File: config.mk
export PLATFORM = ihp-sg13g2
export DESIGN_NAME = cpu_ctrl
export DESIGN_NICKNAME = d
export VERILOG_FILES = /design/src/rtl/cpu_ctrl.sv
export SDC_FILE = /design/constraint.sdc
export NUM_CORES = 1
export LEC_CHECK = 0
export BUFFER_PORTS_ARGS = -buffer_cell sg13g2_buf_2
export CAP_MARGIN = 20
export CORE_MARGIN = 22
export CORE_UTILIZATION = 49
export DETAILED_ROUTE_END_ITERATION = 12
export GPL_ROUTABILITY_DRIVEN = 0
export GPL_TIMING_DRIVEN = 0
export PLACE_DENSITY = 0.95
export SETUP_SLACK_MARGIN = 0.15
export SLEW_MARGIN = 0
export SYNTH_ARGS = -nofsm -noshare
export SYNTH_HDL_FRONTEND = slang
export SYNTH_SLANG_ARGS = --single-unit
File: constraint.sdc
create_clock -name clk -period 2.1 [get_ports clk]
set_input_delay 0 -clock clk [delete_from_list [all_inputs] [get_ports clk]]
set_output_delay 0 -clock clk [all_outputs]
set_load 0.1 [all_outputs]
File: src/rtl/cpu_ctrl.sv
// Instruction register, decoder and multi-cycle sequencer for the simple RISC datapath.
// Optional illegal-opcode trap state enabled by defining CPU_CTRL_ILLEGAL_TRAP_EN.
module cpu_ctrl (
    input  logic        clk,
    input  logic        reset_n,
    input  logic [15:0] in,
    input  logic        load,
    input  logic        s,
    output logic        w,
    output logic [2:0]  readnum,
    output logic [2:0]  writenum,
    output logic        write,
    output logic        loada,
    output logic        loadb,
    output logic        loadc,
    output logic        loads,
    output logic        asel,
    output logic        bsel,
    output logic [1:0]  vsel,
    output logic [1:0]  ALUop,
    output logic [1:0]  shift,
    output logic [15:0] sximm8,
    output logic [15:0] sximm5,
    output logic        err
);
    typedef enum logic [3:0] {
        S_WAIT, S_DECODE, S_WR_IMM, S_GET_A, S_GET_B, S_ALU, S_CMP, S_WR_RD
`ifdef CPU_CTRL_ILLEGAL_TRAP_EN
        , S_ERR
`endif
    } state_t;

    state_t      state_q, state_d;
    logic [15:0] ir_q, ir_d;

    logic [2:0] opc, rn, rd, rm;
    logic [1:0] op;
    logic       is_mov_imm, is_mov_reg, is_add, is_cmp, is_and, is_mvn;

    assign opc = ir_q[15:13];
    assign op  = ir_q[12:11];
    assign rn  = ir_q[10:8];
    assign rd  = ir_q[7:5];
    assign rm  = ir_q[2:0];

    assign is_mov_imm = (opc == 3'b110) && (op == 2'b10);
    assign is_mov_reg = (opc == 3'b110) && (op == 2'b00);
    assign is_add     = (opc == 3'b101) && (op == 2'b00);
    assign is_cmp     = (opc == 3'b101) && (op == 2'b01);
    assign is_and     = (opc == 3'b101) && (op == 2'b10);
    assign is_mvn     = (opc == 3'b101) && (op == 2'b11);

    assign ALUop  = op;
    assign shift  = ir_q[4:3];
    assign sximm8 = {{8{ir_q[7]}}, ir_q[7:0]};
    assign sximm5 = {{11{ir_q[4]}}, ir_q[4:0]};

    always_comb begin
        state_d = state_q;
        ir_d    = ir_q;
        case (state_q)
            S_WAIT: begin
                // load and s share an edge so DECODE already sees the new word
                if (load) ir_d = in;
                if (s) state_d = S_DECODE;
            end
            S_DECODE: begin
                if (is_mov_imm)                  state_d = S_WR_IMM;
                else if (is_mov_reg || is_mvn)   state_d = S_GET_B;
                else if (is_add || is_and || is_cmp) state_d = S_GET_A;
                else
`ifdef CPU_CTRL_ILLEGAL_TRAP_EN
                    state_d = S_ERR;
`else
                    state_d = S_WAIT;
`endif
            end
            S_GET_A:  state_d = S_GET_B;
            S_GET_B:  state_d = is_cmp ? S_CMP : S_ALU;
            S_ALU:    state_d = S_WR_RD;
            S_WR_IMM, S_CMP, S_WR_RD: state_d = S_WAIT;
            default:  state_d = state_q;
        endcase
    end

    always_ff @(posedge clk or negedge reset_n) begin
        if (!reset_n) begin
            state_q <= S_WAIT;
            ir_q    <= '0;
        end else begin
            state_q <= state_d;
            ir_q    <= ir_d;
        end
    end

    always_comb begin
        w        = 1'b0;
        readnum  = 3'd0;
        writenum = 3'd0;
        write    = 1'b0;
        loada    = 1'b0;
        loadb    = 1'b0;
        loadc    = 1'b0;
        loads    = 1'b0;
        asel     = 1'b0;
        bsel     = 1'b0;
        vsel     = 2'b00;
        err      = 1'b0;
        case (state_q)
            S_WAIT:   w = 1'b1;
            S_WR_IMM: begin writenum = rn; write = 1'b1; vsel = 2'b10; end
            S_GET_A:  begin readnum = rn; loada = 1'b1; end
            S_GET_B:  begin readnum = rm; loadb = 1'b1; end
            S_ALU:    begin loadc = 1'b1; asel = is_mov_reg || is_mvn; end
            S_CMP:    loads = 1'b1;
            S_WR_RD:  begin writenum = rd; write = 1'b1; end
`ifdef CPU_CTRL_ILLEGAL_TRAP_EN
            S_ERR:    err = 1'b1;
`endif
            default:  ;
        endcase
    end
endmodule
==> results of run 1 <==
[worst paths after layout]
check | from | end | slack, ns | cells after the start
max | state_q[0] | readnum[1] | 0.70 | 6
min | s | state_q[0] | 0.09 | 4
max reg2reg | state_q[0] | ir_q[8] | 0.86 | 6
min reg2reg | ir_q[14] | ir_q[14] | 0.35 | 1
max in group asynchronous | reset_n | ir_q[8] | 1.65 | 3
min in group asynchronous | reset_n | state_q[1] | 0.13 | 2
[cell usage after synthesis]
cell and count:
a22oi_1 7, nand3_1 1, nor2b_1 5, o21ai_1 4
tielo 1, nand4_1 1, and3_2 1, buf_1 40
dfrbpq_1 19, inv_1 6, and4_1 1, mux2_2 6
buf_16 1, a21oi_1 2, nor2_1 6, nand2_2 1
buf_8 1, and2_1 5, mux2_1 10, nor3_1 3
nand2_1 2, and4_2 1, nor3_2 1
[sequential cells by signal (all words and copies together), names as in the netlist]
name     flops
state_q      3
ir_q        16
[logic make-up (layout without fill, tap and decap cells)]
| kind of cell | after synthesis | after routing |
|---|---|---|
| buf+inv | 48 | 148 |
| simple gates | 28 | 28 |
| flops | 19 | 19 |
| compound gates | 13 | 13 |
| mux | 16 | 16 |
| other cells | 1 | 3 |
[worst max-delay path, cell delays in order, from the launching register on]
cell and delay, ns:
dfrbpq_1 0.22, buf_16 0.09, buf_1 0.13, nor3_1 0.32, a22oi_1 0.18, inv_1 0.06, buf_2 0.22
[through the flow]
| stage | instance area, um2 | power (W) | hold WS, ns | cells |
|---|---|---|---|---|
| after floorplan | 2043 | 0.002750 | 0.09701 | 127 |
| after global placement | 2669 | 0.003154 | 0.1922 | 196 |
| after detailed placement | 2734 | 0.003215 | 0.1950 | 205 |
| after CTS | 2916 | 0.003348 | 0.0009066 | 219 |
| after global routing | 3046 | 0.003502 | 0.08754 | 227 |
| final | 3046 | 0.003400 | 0.09292 | 227 |
[cells in the final DEF (no fill, tap or decap), types with 2 or more instances in the layout]
cell	n
dfrbpq_1	19
mux2_2	6
nor3_1	3
buf_1	49
dlygate4sd3_1	16
inv_1	7
nor2_1	6
buf_2	74
nand2_1	2
tielo	3
mux2_1	10
nor2b_1	5
o21ai_1	4
a21oi_1	2
and2_1	5
a22oi_1	7
[per-layer routing]
layer	global-route usage	share of wire	vias up
Metal1	-	-	599
Metal2	0.1997	0.59	568
Metal3	0.09709	0.38	30
Metal4	0.005625	0.032	0
Metal5	0	0	-
[power breakdown]
part           internal [W]  switching, W  total [W]
Combinational      0.000591       0.00183    0.00242
Sequential         0.000731      0.000113   0.000844
Clock             0.0000489     0.0000828   0.000132
Total               0.00137       0.00203    0.00340
[final cells by class]
| class | count | area, um2 |
|---|---|---|
| flip-flops and latches | 19 | 930.8 |
| repair buffers | 94 | 952.6 |
| inverters | 6 | 32.66 |
| plain buffers | 42 | 359.3 |
| multi-input cells | 57 | 698.5 |
| tie cells | 3 | 21.77 |
| clock inverters | 1 | 5.443 |
| clock buffers | 5 | 45.36 |
| fillers | 151 | 814.7 |
==> metrics.csv, run 1 <==
metric,value,unit
crit path kind,reg -> out,
fin worst setup slack,0.6966,ns
die height,108.3,um
Die Area,11740,um2
drt drc,0,
DP Worst Slack,0.9221,ns
Metal3 wire len,2417,um
vias in the first global route,1105,
register area share after synthesis,0.4589,
"Req. time, crit path",2.10,ns
area grow syn2layout,50.18,%
Worst EP arrival,1.40,ns
status,completed,
Pins Over Slew Limit,0,
VDD IR-drop max,11.19,mV
max-cap violations,0,
Final Hold Viols,0,
fraction of synthesized cell area in xor and xnor cells,0,
Num CTS Buffers,5,
compound-gate portion of the synthesized area,0.06428,
Cells after Synth,125,
CTS tree,done,
Tapcell Cnt,0,
Clock Sinks,19,
max-fanout violation count,0,
Clock Skews,0.003375,ns
Post-CTS Hold Fix Bufs,8,
Overflow after GRT,0,
WL Metal4,202,um
First DRT Iteration DRCs,129,
global-route wire length before repair,8884,um
per-cell routed wire length,28.18,um
CP Max Fanout,8,
Tot GR Track Use,0.07200,
layout cell share with drive strength beyond 1,0.3789,
Detailed Place HPWL,4533,um
worst-skew pair later-pin latency,0.19,ns
FMAX,0.7126,GHz
Synth Cell Area,2028,um2
Setup crit end kind,output port,
Final #Nets,248,
post-DR vias/cell,5.273,
largest net degree at the start of global routing,9,
Clock Tree Root,buf_2,
post-layout min period,1.403,ns
n_diodes,0,
IO buf count,69,
vias,1197,
Initial Util,0.5254,
post-synth top area cell,dfrbpq_1,
unique cell type count in the Yosys netlist,23,
Die Wd,108.3,um
Setup TNS,0,ns
synth warn,1,
largest family of logic cells by synthesized area,buffers and inverters,
post-cts resize count,0,
synthesis-stage register bit count,19,
initial antenna violation count,0,
clk slew on worst S/H paths,0.06,ns
I/O pin total,73,
DRT Pass-1 Iters,4,
# setup viols final,0,
Least-Margin Pin Slew,0.3475,ns
routed wire length,6397,um
Synth area leaders,"dfrbpq_1 46%, buf_1 14%, mux2_1 8.9%, mux2_2 5.9%, a22oi_1 3.7%",
multiplexer share of the synthesized area,0.1485,
unrepaired setup endpoints after global routing,no,
CP startpoint kind,flip-flop,
top cell type's share of synthesized area,0.4589,
final core utilization,0.7890,
syn avg cell area,16.23,um2
WL Metal2,3777,um
post-CTS setup repair buffer count,0,
HP Class,in -> reg,
area share of and/or/nand/nor cells after synthesis,0.1315,
buffer depth of the longest clock path,2,
Site Rows,16,
"antenna viol nets, final",0,
worst rel slew slack,0.8614,
power per cell area,1116,nW/um2
Core ar.,3861,um2
static leakage,80.79,nW
post-route clock period utilization,0.6683,
htree depth,2,
Note: power is estimated with default switching activity, not from simulation.
==> inputs of run 2 (changes only) <==
--- a/config.mk
+++ b/config.mk
@@ -8,11 +8,11 @@
 export BUFFER_PORTS_ARGS = -buffer_cell sg13g2_buf_2
 export CAP_MARGIN = 20
 export CORE_MARGIN = 22
-export CORE_UTILIZATION = 49
+export CORE_UTILIZATION = 45
 export DETAILED_ROUTE_END_ITERATION = 12
 export GPL_ROUTABILITY_DRIVEN = 0
 export GPL_TIMING_DRIVEN = 0
-export PLACE_DENSITY = 0.95
+export PLACE_DENSITY = 0.92
 export SETUP_SLACK_MARGIN = 0.15
 export SLEW_MARGIN = 0
 export SYNTH_ARGS = -nofsm -noshare
==> constraint.sdc (replaced) <==
create_clock -name clk -period 1.45 [get_ports clk]
set_input_delay 0 -clock clk [delete_from_list [all_inputs] [get_ports clk]]
set_output_delay 0 -clock clk [all_outputs]
set_load 0.1 [all_outputs]
==> run 2 against run 1 <==
Net effect: final area rose by 2.1%; total power rose by 45%; core utilization fell by 6.3 points; die area rose by 5.2%; non-clock buffer count rose by 5; first-iteration DRC count fell by 22%; combinational power rose by 45%; clock skew rose by 0.0037 ns; sequential power rose by 43%; global-route usage fell by 0.80 points; clock power rose by 36%; critical path type unchanged.
==> metrics.csv, run 2 (same netlist as run 1, synthesis figures left out) <==
metric,value,unit
status,completed,
Worst EP arrival,1.24,ns
power per cell area,1579,nW/um2
Initial Util,0.4731,
vias,1183,
Top reg by flops,ir_q,
Top Layer Used,Metal4,
max-fanout violation count,0,
IO buf count,69,
hold slack,0.01423,ns
worst rel slew slack,0.9064,
Final Hold Viols,0,
First DRT Iteration DRCs,101,
Die Wd,111.1,um
WL Metal2,3665,um
I/O pin total,73,
Clock Skews,0.007099,ns
Site Rows,17,
post-DR vias/cell,5.099,
drt drc,0,
Final #Nets,253,
Clock Sinks,19,
routed wire length,5864,um
top flop regs,"ir_q: 16 flops, state_q: 3 flops",
"leading cell type in the layout, fill and taps excluded",buf_2,
Largest register FFs,16,
Detailed Place HPWL,4637,um
die height,111.1,um
hold path depth,2,
Core ar.,4287,um2
Clock Tree Root,buf_2,
area grow syn2layout,53.40,%
CP startpoint kind,flip-flop,
most frequent cells in the layout,"73 x buf_2, 53 x buf_1, 18 x dfrbpq_1",
vias in the first global route,1113,
per-cell routed wire length,25.28,um
worst-skew pair later-pin latency,0.19,ns
CTS tree,done,
VDD IR-drop max,18.19,mV
Tot GR Track Use,0.06403,
Design Power,0.004914,W
Overflow after GRT,0,
"antenna viol nets, final",0,
FF-to-FF path depth,7,
unrepaired setup endpoints after global routing,yes,
Die Area,12350,um2
HP Class,in -> reg,
Num CTS Buffers,5,
htree depth,2,
Least-Margin Pin Slew,0.2348,ns
"Req. time, crit path",1.45,ns
largest net degree at the start of global routing,9,
initial antenna violation count,0,
FMAX,0.8086,GHz
WL Metal4,170,um
post-route clock period utilization,0.8529,
max-cap violations,0,
n_diodes,0,
DRT Pass-1 Iters,4,
post-layout min period,1.237,ns
global-route wire length before repair,8229,um
crit path kind,reg -> out,
clk slew on worst S/H paths,0.06,ns
CP Max Fanout,8,
Tapcell Cnt,0,
buffer depth of the longest clock path,2,
layout cell share with drive strength beyond 1,0.4052,
Setup crit end kind,output port,
Pins Over Slew Limit,0,
static leakage,104.0,nW
# setup viols final,0,
Metal3 wire len,2029,um
run 2: cell count changes in the layout (fill, tap and decap cells not counted), sizes merged:
cell / delta
buf: +6
dlygate4sd3: -1
run 2: per-stage QoR:
step                      TNS [ns]  setup slack (ns)  cell area [um2]  utilization  cells
final                            0            0.2133             3112       0.7258    232
after global placement           0            0.4870             2687       0.6267    196
after global routing             0            0.1174             3112       0.7258    232
after detailed placement         0            0.1335             2752       0.6420    205
after CTS                        0            0.1537             2957       0.6898    220
after floorplan            -0.3459          -0.03538             2061            -    127
run 2: path summary, 6_finish.rpt:
kind                                 start          to  slack [ns]
worst max register to register  state_q[0]     ir_q[6]        0.23
worst max-delay path            state_q[0]        asel        0.21
min in group asynchronous          reset_n  state_q[0]        0.13
max in group asynchronous          reset_n     ir_q[6]        0.92
worst min-delay path                 in[4]     ir_q[4]        0.01
worst min register to register    ir_q[14]    ir_q[14]        0.33
run 2: where the power goes:
| group | internal (W) | total [W] | switching [W] |
|---|---|---|---|
| Clock | 0.0000705 | 0.000180 | 0.000109 |
| Sequential | 0.00106 | 0.00121 | 0.000150 |
| Combinational | 0.000883 | 0.00352 | 0.00264 |
| Total | 0.00202 | 0.00491 | 0.00290 |
run 2: area by class of cell:
class	count	area, um2
multi-input combinational	57	711.2
timing repair buffer	99	997.9
clock inverter	1	5.443
fill	182	1176
inverter	6	36.29
sequential	19	932.6
clock buffer	5	45.36
buffer	42	361.1
tie	3	21.77
run 2: timing repair:
item / 4_1_cts / 5_1_grt
endpoints found under the setup margin: 10 / 11
pin swaps: 0 / 1
hold buffers: 9 / 6
gates resized for setup: 2 / 3
setup buffers: 0 / 6
hold endpoints to repair: 9 / 6
run 2: metal layers:
layer,vias up,global-route usage
Metal2,538,0.1971
Metal4,0,0
Metal1,609,-
Metal5,-,0
Metal3,36,0.07548
run 2: critical path: stages (launching register included):
cell and delay [ns]:
dfrbpq_2 0.21, buf_16 0.07, buf_2 0.12, and2_1 0.10
buf_2 0.11, and2_2 0.13, nand2_1 0.07, nor2_2 0.07
buf_4 0.17
==> inputs of run 3 (changes only) <==
--- a/config.mk
+++ b/config.mk
@@ -5,7 +5,7 @@
 export SDC_FILE = /design/constraint.sdc
 export NUM_CORES = 1
 export LEC_CHECK = 0
-export BUFFER_PORTS_ARGS = -buffer_cell sg13g2_buf_2
+export BUFFER_PORTS_ARGS = -buffer_cell sg13g2_buf_4
 export CAP_MARGIN = 20
 export CORE_MARGIN = 22
 export CORE_UTILIZATION = 45
==> run 3 against run 2 <==
Net effect: maximum frequency rose by 0.59%; final area rose by 8.2%; die area did not move; core utilization rose by 5.9 points; sequential cell count did not move; sequential share of layout area fell by 2.3 points; via count fell by 1.1%; non-clock buffer count fell by 10; total power rose by 6.7%; critical endpoint is now ir_q[12]; largest power group unchanged; highest routed layer is now Metal5.
==> metrics.csv, run 3 (same netlist as run 1, synthesis figures left out) <==
metric,value,unit
status,completed,
"CP delay by family, top",buffers and inverters,
vias,1170,
clk slew on worst S/H paths,0.05,ns
buffer depth of the longest clock path,2,
Worst R2R Setup Slack,0.22,ns
Largest register FFs,16,
footprint of the multi-input gates,714.9,um2
Site Rows,17,
top flop regs,"ir_q: 16 flops, state_q: 3 flops",
Tot GR Track Use,0.07188,
Detailed Place HPWL,5101,um
# setup viols final,0,
Core ar.,4287,um2
Die Area,12350,um2
Initial Util,0.4731,
Setup TNS,0,ns
power per cell area,1558,nW/um2
DP Worst Slack,0.07467,ns
FF-to-FF End,ir_q[12],
"leading cell type in the layout, fill and taps excluded",buf_4,
post-route clock period utilization,0.8479,
global-route wire length before repair,9252,um
Clock Skews,0.008681,ns
FMAX,0.8133,GHz
FF-to-FF path depth,7,
hold path depth,2,
Overflow after GRT,0,
layout cell share with drive strength beyond 1,0.4279,
Top reg by flops,ir_q,
CTS tree,done,
DRT Pass-1 Iters,4,
"antenna viol nets, final",0,
CP Max Fanout,8,
vias in the first global route,1130,
slowest stage cell on the critical path,dfrbpq_2,
Fillers,176,
sequence of cells on the critical path,buf_16 -> buf_2 -> nor3_2 -> nand2_2 -> buf_8 -> buf_1 -> mux2_1,
reg2reg start,state_q[0],
static leakage,95.02,nW
biggest cell delay along the critical path,0.21,ns
I/O pin total,73,
area grow syn2layout,65.92,%
n_diodes,0,
Tapcell Cnt,0,
First DRT Iteration DRCs,62,
max-fanout violation count,0,
routed wire length,6260,um
post-layout min period,1.230,ns
Seq. cell area,932.6,um2
post-DR vias/cell,5.270,
hold slack,0.01846,ns
VDD IR-drop max,10.36,mV
worst rel slew slack,0.9045,
Clock Tree Root,buf_2,
fin worst setup slack,0.2205,ns
Final Hold Viols,0,
unrepaired setup endpoints after global routing,no,
WP depth,7,
Final #Nets,243,
max-cap violations,0,
Clock Sinks,19,
initial antenna violation count,0,
crit path kind,reg -> reg,
htree depth,2,
worst-skew pair later-pin latency,0.19,ns
Num CTS Buffers,5,
largest net degree at the start of global routing,9,
most frequent cells in the layout,"68 x buf_4, 48 x buf_1, 18 x dfrbpq_1",
Worst EP arrival,1.30,ns
Least-Margin Pin Slew,0.2394,ns
CP startpoint kind,flip-flop,
per-cell routed wire length,28.20,um
worst path bufs/invs,4,
Setup crit end kind,flip-flop,
HP Class,in -> reg,
IO buf count,69,
Worst Setup SP,state_q[0],
Worst Setup EP,ir_q[12],
Pins Over Slew Limit,0,
drt drc,0,
die height,111.1,um
"Req. time, crit path",1.52,ns
Die Wd,111.1,um
-- run 3: cell types whose count changed in the layout (fill, tap and decap cells not counted) --
cell,previous run,this run
buf_1,53,48
dlygate4sd3_1,15,10
buf_4,3,68
buf_8,1,2
nor2_1,5,4
nor2_2,1,2
buf_2,73,7
-- run 3: layer usage --
metal | vias to the layer above | global-route usage | wire length, um
Metal1 | 586 | - | -
Metal2 | 536 | 0.2191 | 4002
Metal3 | 41 | 0.08514 | 1997
Metal4 | 7 | 0.001574 | 207
Metal5 | - | 0 | 52
-- run 3: cell type report --
| cell class | count | area share |
|---|---|---|
| Timing Repair Buffer | 89 | 0.3709 |
| Sequential cell | 19 | 0.2771 |
| Multi-Input combinational cell | 57 | 0.2124 |
| Buffer | 42 | 0.1073 |
| Clock buffer | 5 | 0.01348 |
| Inverter | 6 | 0.01078 |
| Tie cell | 3 | 0.006469 |
| Clock inverter | 1 | 0.001617 |
-- run 3: what timing repair did --
action	CTS	global route
pin swaps	1	0
hold buffers	6	4
setup endpoints to repair	9	2
gates resized for setup	1	3
setup buffers	1	0
endpoints found under the hold margin	6	4
-- run 3: how the worst min path moves through the flow --
stage	startpoint	endpoint	slack [ns]
floorplan	reset_n	ir_q[0]	0.1
global placement	in[6]	ir_q[6]	0.19
detailed placement	in[15]	ir_q[15]	0.20
CTS	in[10]	ir_q[10]	0.0006
global route	in[2]	ir_q[2]	0.002
finish	in[12]	ir_q[12]	0.02
-- run 3: power breakdown --
group          switching [W]  internal (W)
combinational        0.00268       0.00115
clock               0.000112     0.0000707
sequential          0.000170       0.00106
total                0.00296       0.00228
-- run 3: per-stage QoR --
step           cells  total power [W]  area (um2)  utilization
2_1_floorplan    127         0.003996        2061            -
3_5_place_dp     205         0.005020        3128       0.7296
3_3_place_gp     196         0.004896        3063       0.7143
4_1_cts          218         0.005220        3286       0.7664
5_1_grt          222         0.005413        3366       0.7850
6_report         222         0.005244        3366       0.7850
